`config.mk`:
```
export PLATFORM = asap7
export DESIGN_NAME = muldiv_unit
export DESIGN_NICKNAME = d
export VERILOG_FILES = /design/src/rtl/muldiv_pkg.sv /design/src/rtl/muldiv_signfix.sv /design/src/rtl/muldiv_unit.sv
export SDC_FILE = /design/constraint.sdc
export NUM_CORES = 1
export LEC_CHECK = 0
export BUFFER_PORTS_ARGS = -buffer_cell BUFx2_ASAP7_75t_R
export CAP_MARGIN = 20
export CELL_PAD_IN_SITES_DETAIL_PLACEMENT = 0
export CELL_PAD_IN_SITES_GLOBAL_PLACEMENT = 1
export CORE_MARGIN = 2
export CORE_UTILIZATION = 48
export CORNER = BC
export DETAILED_ROUTE_END_ITERATION = 10
export PLACE_DENSITY_LB_ADDON = 0.1
export SLEW_MARGIN = 40
export SYNTH_ARGS = -nofsm -noshare
export SYNTH_HDL_FRONTEND = slang
export SYNTH_SLANG_ARGS = --single-unit
export TNS_END_PERCENT = 10
```
`constraint.sdc`:
```
# times in ps, capacitances in fF
create_clock -name clk -period 690 [get_ports clk]
set_input_delay 103.5 -clock clk [delete_from_list [all_inputs] [get_ports clk]]
set_output_delay 103.5 -clock clk [all_outputs]
set_load 5 [all_outputs]
```
`src/rtl/muldiv_pkg.sv`:
```
// rtl/muldiv_pkg.sv - shared state encoding and ALU opcode constants for the mul/div unit
package muldiv_pkg;

    // FSM state encoding
    typedef enum logic [1:0] {
        IDLE = 2'd0,
        CALC = 2'd1,
        DONE = 2'd2
    } state_t;

    // ALU opcodes shared by decode and the ALU result mux
    localparam logic [3:0] ALU_MULT = 4'b1000;
    localparam logic [3:0] ALU_DIV  = 4'b1001;
    localparam logic [3:0] ALU_MFLO = 4'b1010;
    localparam logic [3:0] ALU_MFHI = 4'b1011;

endpackage

```
`src/rtl/muldiv_signfix.sv`:
```
// rtl/muldiv_signfix.sv - conditional two's-complement negate for operand magnitudes and results
module muldiv_signfix #(
    parameter int W = 32
) (
    input  logic [W-1:0] value,
    input  logic         neg,
    output logic [W-1:0] result
);

    // Negate when requested, otherwise pass through
    always_comb begin
        result = neg ? (~value + W'(1)) : value;
    end

endmodule

```
`src/rtl/muldiv_unit.sv`:
```
// rtl/muldiv_unit.sv - iterative shift-add multiply / restoring divide owning HI/LO (MTHI/MTLO via MULDIV_MTHI_MTLO_EN)
module muldiv_unit #(
    parameter int WIDTH = 32,
    parameter int CNT_W = 6
) (
    input  logic             clk,
    input  logic             rst,
    input  logic             start,
    input  logic             is_div,
    input  logic             Unsigned,
    input  logic [WIDTH-1:0] A,
    input  logic [WIDTH-1:0] B,
    input  logic             wr_hi,
    input  logic             wr_lo,
    input  logic [WIDTH-1:0] wdata,
    output logic             busy,
    output logic             done,
    output logic             div_zero,
    output logic [WIDTH-1:0] hi,
    output logic [WIDTH-1:0] lo
);

    import muldiv_pkg::*;

    state_t             state;
    logic [CNT_W-1:0]   count;
    // Multiply: {partial product, remaining multiplier}; divide: {remainder, dividend/quotient}
    logic [2*WIDTH-1:0] acc;
    // Multiplicand magnitude or divisor magnitude
    logic [WIDTH-1:0]   opnd;
    logic               op_div;
    logic               neg_q;
    logic               neg_r;

    logic               a_neg;
    logic               b_neg;
    logic [WIDTH-1:0]   mag_a;
    logic [WIDTH-1:0]   mag_b;

    logic [WIDTH:0]     mul_sum;
    logic [2*WIDTH-1:0] mul_next;
    logic [WIDTH:0]     div_trial;
    logic [2*WIDTH-1:0] div_next;
    logic [2*WIDTH-1:0] step_next;

    logic [2*WIDTH-1:0] prod_fix;
    logic [WIDTH-1:0]   quo_fix;
    logic [WIDTH-1:0]   rem_fix;

`ifndef MULDIV_MTHI_MTLO_EN
    // MTHI/MTLO ports are kept for interface stability but have no effect here
    logic unused_ok;
    assign unused_ok = ^{wr_hi, wr_lo, wdata};
`endif

    // Operand signs only matter for signed ops
    always_comb begin
        a_neg = ~Unsigned & A[WIDTH-1];
        b_neg = ~Unsigned & B[WIDTH-1];
    end

    muldiv_signfix #(.W(WIDTH)) u_mag_a (.value(A), .neg(a_neg), .result(mag_a));
    muldiv_signfix #(.W(WIDTH)) u_mag_b (.value(B), .neg(b_neg), .result(mag_b));

    // One shift-add or restoring-divide step from the current working registers
    always_comb begin
        mul_sum   = {1'b0, acc[2*WIDTH-1:WIDTH]} + (acc[0] ? {1'b0, opnd} : (WIDTH+1)'(0));
        mul_next  = {mul_sum, acc[WIDTH-1:1]};
        div_trial = {acc[2*WIDTH-1:WIDTH], acc[WIDTH-1]} - {1'b0, opnd};
        if (!div_trial[WIDTH]) begin
            div_next = {div_trial[WIDTH-1:0], acc[WIDTH-2:0], 1'b1};
        end else begin
            div_next = {acc[2*WIDTH-2:0], 1'b0};
        end
        step_next = op_div ? div_next : mul_next;
    end

    // Sign correction is applied to the final step so the result lands on the last CALC edge
    muldiv_signfix #(.W(2*WIDTH)) u_fix_prod (.value(mul_next), .neg(neg_q), .result(prod_fix));
    muldiv_signfix #(.W(WIDTH)) u_fix_quo (.value(div_next[WIDTH-1:0]), .neg(neg_q), .result(quo_fix));
    muldiv_signfix #(.W(WIDTH)) u_fix_rem (.value(div_next[2*WIDTH-1:WIDTH]), .neg(neg_r), .result(rem_fix));

    // Control FSM, working registers and HI/LO
    always_ff @(posedge clk) begin
        if (rst) begin
            state    <= IDLE;
            count    <= '0;
            acc      <= '0;
            opnd     <= '0;
            op_div   <= 1'b0;
            neg_q    <= 1'b0;
            neg_r    <= 1'b0;
            busy     <= 1'b0;
            done     <= 1'b0;
            div_zero <= 1'b0;
            hi       <= '0;
            lo       <= '0;
        end else begin
            case (state)
                IDLE: begin
                    done <= 1'b0;
                    if (start) begin
                        op_div <= is_div;
                        neg_q  <= a_neg ^ b_neg;
                        neg_r  <= a_neg;
                        acc    <= {{WIDTH{1'b0}}, mag_a};
                        opnd   <= mag_b;
                        count  <= '0;
                        busy   <= 1'b1;
                        if (is_div && (B == '0)) begin
                            // Divide by zero skips iteration: all-ones quotient, dividend as remainder
                            state    <= DONE;
                            done     <= 1'b1;
                            div_zero <= 1'b1;
                            lo       <= '1;
                            hi       <= A;
                        end else begin
                            state    <= CALC;
                            div_zero <= 1'b0;
                        end
                    end
`ifdef MULDIV_MTHI_MTLO_EN
                    else begin
                        if (wr_hi) hi <= wdata;
                        if (wr_lo) lo <= wdata;
                    end
`endif
                end
                CALC: begin
                    acc   <= step_next;
                    count <= count + CNT_W'(1);
                    if (count == CNT_W'(WIDTH-1)) begin
                        state <= DONE;
                        done  <= 1'b1;
                        if (op_div) begin
                            hi <= rem_fix;
                            lo <= quo_fix;
                        end else begin
                            {hi, lo} <= prod_fix;
                        end
                    end
                end
                DONE: begin
                    state <= IDLE;
                    busy  <= 1'b0;
                    done  <= 1'b0;
                end
                default: begin
                    state <= IDLE;
                    busy  <= 1'b0;
                    done  <= 1'b0;
                end
            endcase
        end
    end

endmodule

```
After elaboration in Yosys (flattened, before gate mapping)

Cells that the tools add are included.
Widths: inputs -> output; s select.

Bits in registers: 174
Output and inout bits: 67
Word-level logic and storage cells: 76

Bitwise operators: 10
Reduce and logical (&&, ||, !) cells: 9
Add/sub/neg operators: 8
Eq/ne operators: 5
Multiplexer cells: 32

Operators by type and width:

| operator              | number |
|---|---|
| $mux 32               | 13 |
| $mux 64               | 4 |
| $add 32x1->32 const B | 4 |
| $not 32->32           | 4 |
| $pmux 32 s2           | 2 |
| $pmux 64 s2           | 1 |
| $add 64x1->64 const B | 1 |
| $not 64->64           | 1 |
| $add 32x32->33        | 1 |
| $sub 33x32->33        | 1 |
| $logic_not 32->1      | 1 |
| $pmux 6 s2            | 1 |
| $reduce_and 2->1      | 4 |
| $add 6x1->6 const B   | 1 |
| $eq 6x5->1 const B    | 1 |
| $mux 2                | 3 |
| $mux 6                | 1 |
| $ne 2x2->1 const B    | 3 |
| $mux 1                | 4 |
| $pmux 1 s2            | 2 |
| $pmux 2 s2            | 1 |
| $reduce_and 4->1      | 1 |
| $and 1x1->1           | 2 |
| $eq 2x1->1 const B    | 1 |
| 5 further kinds       | 6 |

Depth between registers and ports, before layout

Gate-level depths: netlist (run 1).

Word-level depth: 8
Depth in mapped cells: 24
Mapped depth without buffers: 17

Cells and area by module

From an unflattened synthesis (run 1), not the netlist that was laid out.

Cell total of the unflattened synthesis: 2546
Area total of the unflattened synthesis: 299.488 µm²

Modules (own cells, without submodules):

| module                          | area each (µm²) | cells each | sequential area each (µm²) | times used |
|---|---|---|---|---|
| muldiv_unit                     | 217.621         | 1864       | 50.738                     | 1 |
| muldiv_signfix at u_fix_quo ... | 13.312          | 108        | 0.000                      | 4 |
| muldiv_signfix at u_fix_prod    | 28.621          | 250        | 0.000                      | 1 |

Worst setup path after synthesis (run 1)

No wires, ideal clock.

Path type: register -> register
Start: reg acc[0]
End: reg hi[30]
Data arrival time: 590.4 ps
Library setup time: 11.6 ps
Stages on the path, launching flop included: 25
Slack: 87.9 ps
Path buffers: 7
Path through: DFFHQNx1 BUFx2 BUFx2 BUFx2 BUFx2 BUFx2 BUFx2 OR3x1 INVx1 FAx1 OA21x2 OR3x1 AO33x2 AO221x1 BUFx2 NAND2x1 AO221x1 AND4x1 AND5x1 AND5x1 AO21x1 XNOR2x2 AO21x1 AND4x1 OAI22x1

Word-level cells in the longest chain between the ends: 8

Ends and longest elaborated chain:

| item                   | RTL line             | text |
|---|---|---|
| start, declared        | muldiv_unit.sv:28    | `logic [2*WIDTH-1:0] acc;` |
| start signal, assigned | muldiv_unit.sv:106   | `acc <= {{WIDTH{1'b0}}, mag_a};` |
| start signal, assigned | muldiv_unit.sv:130   | `acc <= step_next;` |
| $mux 32 *              | muldiv_unit.sv:67    | `mul_sum = {1'b0, acc[2*WIDTH-1:WIDTH]} + (acc[0] ? {1'b0, opnd} : (WIDTH+1)'(0));` |
| $add 32x32->33 *       | muldiv_unit.sv:67    |  |
| $not 64->64            | muldiv_signfix.sv:12 | `result = neg ? (~value + W'(1)) : value;` |
| $add 64x1->64          | muldiv_signfix.sv:12 |  |
| $mux 64 *              | muldiv_signfix.sv:12 |  |
| $mux 32 *              | muldiv_unit.sv:135   | `if (op_div) begin` |
| $mux 32 *              | muldiv_unit.sv:132   | `if (count == CNT_W'(WIDTH-1)) begin` |
| $pmux 32 s2 *          | muldiv_unit.sv:99    | `case (state)` |
| end signal, assigned   | muldiv_unit.sv:136   | `hi <= rem_fix;` |
| end signal, assigned   | muldiv_unit.sv:139   | `{hi, lo} <= prod_fix;` |
| end, declared          | muldiv_unit.sv:19    | `output logic [WIDTH-1:0] hi,` |

Every way passes the cells marked *; elsewhere a longest branch is shown, timed or not. The select of a mux whose other input is x is not followed.
A chain may end at the register's enable or synchronous reset.

Final worst setup path (run 1)

Ends and elaborated chain as after synthesis.

==> metrics, run 1 <==
status finished clean; Final #Nets 2797; Setup crit end kind flip-flop; maximum VDD drop 2.89 mV; placed cell areas approximately 320 µm²; Final Instance Area 330 µm²; clock power share 0.247; Hold Crit Class flip-flop to flip-flop; final HPWL from detailed placement 6750 µm; Slew HR 0.356; chip width 29.7 µm; worst hold slack 39.3 ps; clk sinks 174; 1st-pass router iterations 6; Initial Util 0.487; Pins Over Slew Limit 0; num ports 170; CORE AREA ~650 µm²; gpl congestion approximately 0.58; first-pass GRT wire length 13100 µm; peak fanout along the critical path 30; vias 25.9k; register area 50.8 µm²; CP arrival 614 ps; Cell Area, Synth 317 µm²; ratio of cells with drive above 1 in the final layout 0.433; grt ovf 0; combinational power share 0.488; Final Hold Fails 0; maxcap violations 0; GRT Util Overall 0.116; Post-Place Cells 2903; Post-Route WL 8890 µm; TritonCTS clock tree done; Mapped Nets 2839; DR vias/cell between 8 and 9; cts bufs inserted 17; # setup viols final 0; Synth Warn # 1; largest net degree at the start of global routing 85; pin slew with the least headroom to its limit 206 ps; Clock transition at path regs approximately 14 ps; Bufs on Longest Clock Path 2; RSZ-0062 raised after global routing false; PwrDens 5920 nW/µm²; vias in the first global route approximately 22k; Period minus WS final 566 ps; FFs w/ async S/R, synth 0; Cell variety after synth 46; worst-skew pair later-pin latency 67 ps; Final ANT Viol Nets 0; most frequent cells in the layout 258 x AO21x1, 238 x XNOR2x2, 220 x AND2x2; total power around 2.0 mW; Setup Skew between 9 and 10 ps; wire per inst 3.02 µm; count of hold-fix buffers inserted at cts 0; syn avg cell area 0.116 µm²; final worst setup slack 124 ps; htree depth 4; Int Power 1.19 mW; setup bufs post-CTS 0; sequential area share after synthesis 0.160; Die Ht 29.7 µm; most common cell after layout, fill and taps aside AO21x1; critical path type flip-flop to flip-flop; DRC 0; fillers 3604; Sw Pwr 758 µW; fin cells 2941; die area 881 µm²; pre-CTS setup slack roughly 79 ps; FP Rows 94; part of the power in registers 0.265; fin util 0.507; final worst-path cycle share 0.820; critical path startpoint category flip-flop; CTS root buf BUFx8; post-CTS sizing 0; Area Overhead vs Synth 4.08%; ANT cells 0; Post-Synthesis Cells about 2.7k; setup TNS 0 ps; LEAKAGE 238 nW; port bufs 135; DRT iter0 DRCs slightly above 700; critical path required time about 740 ps; Top FF cell, synth DFFHQNx1; Achievable Freq 1.77 GHz; post-synthesis sequential element count between 150 and 200; Multi-input gate area about 240 µm²; Switching Share 0.389
[synthesized netlist by cell type, types with 11 or more instances]
| library cell | n | area, µm² |
|---|---|---|
| XNOR2x2 | 238 | 38.2 |
| INVx1 | 183 | 8.00 |
| DFFHQNx1 | 174 | 50.7 |
| AND2x2 | 220 | 19.2 |
| AO221x1 | 40 | 5.83 |
| AOI21x1 | 60 | 7.00 |
| NAND2x1 | 143 | 12.5 |
| OA21x2 | 145 | 14.8 |
| OAI21x1 | 45 | 5.25 |
| OR2x2 | 84 | 7.35 |
| AO21x1 | 258 | 22.6 |
| AOI211x1 | 29 | 5.07 |
| AO31x2 | 11 | 2.57 |
| OA211x2 | 125 | 14.6 |
| AND3x1 | 121 | 10.6 |
| OR5x1 | 23 | 2.68 |
| NOR2x1 | 87 | 7.61 |
| AND4x1 | 72 | 7.35 |
| BUFx2 | 220 | 16.0 |
| MAJx2 | 23 | 3.02 |
| AND5x1 | 25 | 2.92 |
| NAND3x1 | 11 | 1.76 |
| OAI22x1 | 18 | 2.62 |
| OR3x1 | 122 | 10.7 |
| AO211x2 | 13 | 3.03 |
| OA22x2 | 13 | 1.90 |
| AO32x1 | 37 | 4.32 |
| OR4x1 | 39 | 3.98 |
| XOR2x2 | 62 | 9.94 |
| NOR3x1 | 25 | 4.01 |
| AO22x1 | 17 | 2.23 |
[power by group through the flow]
stage          Combinational (mW)  Sequential [mW]  Clock, mW
6_report                    0.952            0.517      0.481
3_3_place_gp                0.933            0.528          0
5_1_grt                     0.983            0.521      0.499
4_1_cts                     0.939            0.517      0.486
3_5_place_dp                0.938            0.528          0
2_1_floorplan               0.881            0.472          0
[final cells by class]
class | count | share of cell area
clock buffers | 20 | 0.0185
multi-input cells | 2144 | 0.731
repair buffers | 170 | 0.0434
inverters | 185 | 0.0248
clock inverters | 12 | 0.00770
well taps | 236 | 0.0209
flip-flops and latches | 174 | 0.154
[final timing paths]
path          start      to  slack [ps]  depth (start not counted)
max          acc[0]  hi[30]         124                         17
min reg2reg  hi[15]  hi[15]          39                          1
min          hi[15]  hi[15]          39                          1
max reg2reg  acc[0]  hi[30]         124                         17
[critical path: stages (launching register included)]
cell and delay [ps]:
DFFHQNx3 74, OR3x1 32, INVx1 11, FAx1 31, OA21x2 27, OR3x1 22
AO33x2 40, AO221x1 37, NAND2x1 15, AO221x1 36, AND4x1 40, AND5x1 41
AND5x1 36, AO21x1 17, XNOR2x2 27, AO21x1 15, AND4x1 16, OAI22x1 11
[state kept, by name, indices dropped and copies added, names as in the netlist]
signal    flops
state         2
opnd         32
lo           32
busy          1
hi           32
div_zero      1
op_div        1
count         6
neg_r         1
neg_q         1
acc          64
done          1
[cells by family after synthesis]
logic type | share of synthesized area
buffers and inverters | 0.0797
and+or+nand+nor | 0.288
xor gates and xnor gates | 0.152
DFF | 0.160
AOI/OAI and AO/OA | 0.309
adders and majority gates | 0.0108
[per-layer routing]
metal,vias up,global-route usage,wire [µm]
M4,120,0.0235,741
M7,-,0,0
M5,2,0.0215,194
M3,1557,0.246,4510
M6,0,0,0
M1,9670,-,-
M2,14500,0.266,3450
Power figures use the tool's default switching activity.
==> run 2, diff against run 1 <==
--- a/config.mk
+++ b/config.mk
@@ -5,6 +5,7 @@
 export SDC_FILE = /design/constraint.sdc
 export NUM_CORES = 1
 export LEC_CHECK = 0
+export ABC_AREA = 1
 export BUFFER_PORTS_ARGS = -buffer_cell BUFx2_ASAP7_75t_R
 export CAP_MARGIN = 20
 export CELL_PAD_IN_SITES_DETAIL_PLACEMENT = 0
==> constraint.sdc (replaced) <==
# times in ps, capacitances in fF
create_clock -name clk -period 550 [get_ports clk]
set_input_delay 82.5 -clock clk [delete_from_list [all_inputs] [get_ports clk]]
set_output_delay 82.5 -clock clk [all_outputs]
set_load 5 [all_outputs]
==> metrics, run 2 <==
final HPWL from detailed placement 7310 µm; Cell variety after synth 44; Hold Crit Class primary input to flip-flop; Slew HR 0.398; CTS root buf BUFx8; ANT cells 0; num ports between 150 and 200; Period minus WS final 514 ps; critical path startpoint category flip-flop; worst-skew pair later-pin latency between 60 and 70 ps; Clock transition at path regs around 15 ps; most frequent cells in the layout 431 x INVx1, 371 x NAND2x1, 342 x NOR2x1; post-CTS sizing 0; PwrDens 9540 nW/µm²; pin slew with the least headroom to its limit 193 ps; port bufs 135; Pins Over Slew Limit 0; CP arrival between 500 and 600 ps; DR vias/cell between 7 and 8; critical path type flip-flop to flip-flop; top post-synthesis cells by count 435 x INVx1, 371 x NAND2x1, 343 x NOR2x1; peak fanout along the critical path 28; maxcap violations 0; ratio of cells with drive above 1 in the final layout 0.252; DRT iter0 DRCs 449; chip width approximately 30 µm; RSZ-0062 raised after global routing false; Initial Util 0.484; Die Ht 30.1 µm; worst hold slack roughly 31 ps; LEAKAGE 233 nW; Setup crit end kind flip-flop; Synth top area share 0.155; 1st-pass router iterations 6; Achievable Freq between 1.5 and 2 GHz; top-count cell post-synth INVx1; Final ANT Viol Nets 0; FP Rows 96; largest net degree at the start of global routing 129; DRC 0; Top FF cell, synth DFFHQNx1; Synth Warn # 1; Top reg by flops acc; setup TNS 0 ps; Mapped Nets 3185; critical path required time 600 ps; Post-Route WL 9120 µm; setup bufs post-CTS 0; grt ovf 0; Post-Synthesis Cells approximately 3.1k; gpl congestion 0.607; placed cell areas around 330 µm²; most common cell after layout, fill and taps aside INVx1; Final Instance Area ~350 µm²; Cell Area, Synth 327 µm²; max FFs per register 64; cts bufs inserted 17; GRT Util Overall 0.119; TritonCTS clock tree done; count of hold-fix buffers inserted at cts 0; FFs w/ async S/R, synth 0; Setup Skew 10.8 ps; wire per inst between 2 and 3 µm; # setup viols final 0; htree depth 4; vias in the first global route between 20k and 25k; syn avg cell area 0.106 µm²; maximum VDD drop 3.86 mV; CORE AREA 675 µm²; Bufs on Longest Clock Path 2; fin util 0.513; Area Overhead vs Synth 5.80%; post-synthesis sequential element count 174; status finished clean; final worst setup slack 36.1 ps; synth top area cells DFFHQNx1 16%, NAND2x1 9.9%, NOR2x1 9.2%; final worst-path cycle share 0.934; pre-CTS setup slack 42.9 ps; first-pass GRT wire length 13500 µm; sequential area share after synthesis 0.155; clk sinks 174; Final #Nets 3222; vias 26.0k; die area 906 µm²; Final Hold Fails 0; Synth area leader DFFHQNx1
run 2: cell types whose count changed after synthesis, moves of 55 or more:
cell / change
XOR2x2: +63
NOR2x1: +256
BUFx2: -89
AND4x1: -55
OA211x2: -84
OAI21x1: +152
INVx1: +252
AND2x2: -74
NAND2x1: +228
AOI21x1: +152
XNOR2x2: -200
OR2x2: -62
OR3x1: -108
run 2: final timing paths:
path	start	to	slack, ps	depth (start not counted)
setup / recovery	opnd[1]	lo[3]	36	17
hold / removal	A[2]	hi[2]	31	3
setup reg to reg	opnd[1]	lo[3]	36	17
hold reg to reg	lo[1]	lo[1]	36	1
run 2: layout make-up:
class                   instances  area [µm²]
fillers                      3941         329
multi-input cells            2296         243
flip-flops and latches        174        50.8
inverters                     450        20.0
repair buffers                178        15.5
well taps                     241        7.03
clock buffers                  22        6.81
clock inverters                10        2.26
run 2: metrics by stage:
step	cells	total power, mW
2_1_floorplan	3080	2.40
3_3_place_gp	3333	2.65
3_5_place_dp	3333	2.66
4_1_cts	3365	3.29
5_1_grt	3371	3.40
6_report	3371	3.30
run 2: routing by layer:
layer | part of all wire | vias to the layer above | wire [µm] | GRT usage
M6 | 0 | 0 | 0 | 0
M7 | 0 | - | 0 | 0
M3 | 0.52 | 1247 | 4720 | 0.259
M2 | 0.39 | 14500 | 3540 | 0.271
M5 | 0.023 | 2 | 207 | 0.0222
M4 | 0.072 | 151 | 654 | 0.0197
M1 | - | 10100 | - | -
run 2: report_power, final:
group | switching, mW | total (mW) | internal, mW
clock | 0.256 | 0.633 | 0.378
sequential | 0.0961 | 0.681 | 0.585
combinational | 1.21 | 1.99 | 0.771
total | 1.57 | 3.30 | 1.73
run 2: cell families (layout without fill, tap and decap cells):
| logic type | count (synthesis) | after routing | synth area share |
|---|---|---|---|
| xor gates and xnor gates | 169 | 169 | 0.0832 |
| DFF | 174 | 174 | 0.155 |
| and+or+nand+nor | 1139 | 1139 | 0.328 |
| buffers and inverters | 610 | 660 | 0.100 |
| adders and majority gates | 3 | 3 | 0.00165 |
| AOI/OAI and AO/OA | 985 | 985 | 0.332 |
run 2: worst max-delay path, stage by stage, from the launching register on:
cell and delay [ps]:
DFFHQNx1 54, INVx1 20, FAx1 39, INVx1 25, NOR2x1 14, OAI21x1 10
OAI21x1 22, NAND2x1 15, AOI21x1 15, OAI21x1 11, NAND2x1 58, OA21x2 58
INVx2 51, NAND2x1 24, OA21x2 19, OAI21x1 7, OA211x2 27, AOI211x1 11
==> run 3, diff against run 2 <==
--- a/config.mk
+++ b/config.mk
@@ -6,7 +6,7 @@
 export NUM_CORES = 1
 export LEC_CHECK = 0
 export ABC_AREA = 1
-export BUFFER_PORTS_ARGS = -buffer_cell BUFx2_ASAP7_75t_R
+export BUFFER_PORTS_ARGS = -buffer_cell BUFx3_ASAP7_75t_R
 export CAP_MARGIN = 20
 export CELL_PAD_IN_SITES_DETAIL_PLACEMENT = 0
 export CELL_PAD_IN_SITES_GLOBAL_PLACEMENT = 1
@@ -15,8 +15,7 @@
 export CORNER = BC
 export DETAILED_ROUTE_END_ITERATION = 10
 export PLACE_DENSITY_LB_ADDON = 0.1
-export SLEW_MARGIN = 40
 export SYNTH_ARGS = -nofsm -noshare
 export SYNTH_HDL_FRONTEND = slang
 export SYNTH_SLANG_ARGS = --single-unit
-export TNS_END_PERCENT = 10
+export TNS_END_PERCENT = 50
==> metrics, run 3 (synthesis results as in run 2) <==
status finished clean; hold depth 2; FP Rows 96; Die Ht 30.1 µm; Achievable Freq 1.91 GHz; most used cell, CP OAI21x1; clk sinks 174; Pins Over Slew Limit 0; LEAKAGE around 230 nW; worst-skew pair later-pin latency 67 ps; gpl congestion 0.604; Switching Share 0.480; first-pass GRT wire length approximately 13000 µm; num ports 170; maxcap violations 0; maximum VDD drop 4.12 mV; peak fanout along the critical path 28; Sw Pwr 1.57 mW; CORE AREA 675 µm²; worst-path cell chain INVx1 > NOR2x1 > FAx1 > INVx1 > NOR2x1 > OAI21x1 > OAI21x1 > NAND2x1 > AOI21x1 > OAI21x1 > NAND2x1 > OA21x2 > INVx2 > NAND2x1 > OA21x2 > OAI21x1 > OA211x2 > AOI211x1; Setup Skew 8.24 ps; port bufs approximately 140; part of the power in registers 0.208; chip width 30.1 µm; final worst setup slack 26.9 ps; slowest cell delay on critical path 57 ps; 1st-pass router iterations 4; die area 906 µm²; CTS root buf BUFx8; Top reg by flops acc; Bufs on Longest Clock Path 2; count of hold-fix buffers inserted at cts 0; CP delay by family, top compound AO/OA/AOI/OAI gates; slowest CP cell NAND2x1; htree depth 4; crit path to lo[3]; DRT iter0 DRCs 408; Critical Path Stages 18; setup TNS 0 ps; pre-CTS setup slack 38.7 ps; critical path required time 600 ps; R2R setup slack 27 ps; setup bufs post-CTS 0; Period minus WS final 523 ps; final HPWL from detailed placement 7220 µm; cts bufs inserted 17; placed cell areas 336 µm²; combinational power share 0.609; largest net degree at the start of global routing approximately 120; Setup crit end kind flip-flop; RSZ-0062 raised after global routing false; Int Power 1.70 mW; critical path type flip-flop to flip-flop; Final #Nets 3212; Final Instance Area 345 µm²; GRT Util Overall 0.118; post-CTS sizing 0; most frequent cells in the layout 431 x INVx1, 371 x NAND2x1, 342 x NOR2x1; Final Hold Fails 0; vias 25.7k; ANT cells 0; CP Launch Point acc[31]; Final ANT Viol Nets 0; CP arrival around 570 ps; Post-Route WL 9010 µm; grt ovf 0; cells on worst reg2reg path 18; fin util 0.511; vias in the first global route approximately 23k; wire per inst around 2.7 µm; DRC 0; Clock transition at path regs 16 ps; max FFs per register 64; DR vias/cell 7.66; final worst-path cycle share 0.951; Slew HR 0.153; TritonCTS clock tree done; clock power share 0.182; critical path startpoint category flip-flop; RR Startpoint acc[31]; Area Overhead vs Synth 5.46%; PwrDens 9490 nW/µm²; pin slew with the least headroom to its limit about 270 ps; Buf/Inv on CP 3; # setup viols final 0; R2R Path End lo[3]; Initial Util 0.484; ratio of cells with drive above 1 in the final layout 0.250; Hold Crit Class primary input to flip-flop; most common cell after layout, fill and taps aside INVx1
[run 3: cell types whose count changed in the layout (fill, tap and decap cells not counted), moves of 2 or more]
cell | previous run | this run
BUFx24 | 3 | 1
CKINVDCx5p33 | 3 | 0
BUFx3 | 28 | 160
BUFx16f | 22 | 16
BUFx2 | 136 | 0
CKINVDCx10 | 0 | 2
[run 3: worst min path at each step]
| stage | from | to | slack (ps) |
|---|---|---|---|
| 2_1_floorplan | hi[8] | hi[8] | 35 |
| 4_1_cts | A[2] | hi[2] | 27 |
| 3_3_place_gp | hi[3] | hi[3] | 36 |
| 6_report | B[0] | opnd[0] | 31 |
| 3_5_place_dp | hi[3] | hi[3] | 36 |
| 5_1_grt | A[2] | hi[2] | 28 |
[run 3: metal layers]
metal	GRT usage	routed length, µm
M7	0	0
M6	0	0
M5	0.0212	196
M4	0.0169	593
M3	0.257	4630
M2	0.271	3590
[run 3: through the flow]
step	hold WS (ps)	total power, mW	cells
CTS	27.0	3.26	3361
global placement	35.9	2.66	3329
floorplan	34.9	2.40	3080
finish	31.2	3.27	3361
global route	27.8	3.37	3361
detailed placement	35.9	2.67	3329
[run 3: power by group through the flow]
stage	sequential, mW	combinational, mW	clock [mW]
2_1_floorplan	0.650	1.75	0
3_3_place_gp	0.694	1.96	0
3_5_place_dp	0.695	1.97	0
4_1_cts	0.681	1.98	0.605
5_1_grt	0.685	2.07	0.619
6_report	0.681	1.99	0.596
[run 3: cell type report]
class	count	area, µm²
Multi-Input combinational cell	2296	243
Clock inverter	13	2.43
Inverter	450	20.0
Clock buffer	19	5.86
Sequential cell	174	50.8
Fill cell	3905	330
Tap cell	241	7.03
Timing Repair Buffer	168	15.2
[run 3: worst register-to-register path: cells and delay by family, from the launching register on]
family,cells,stage delay [ps]
compound gates,9,184
fa+ha+maj,1,36
buf+inv,3,107
flops,1,54
simple gates,5,129
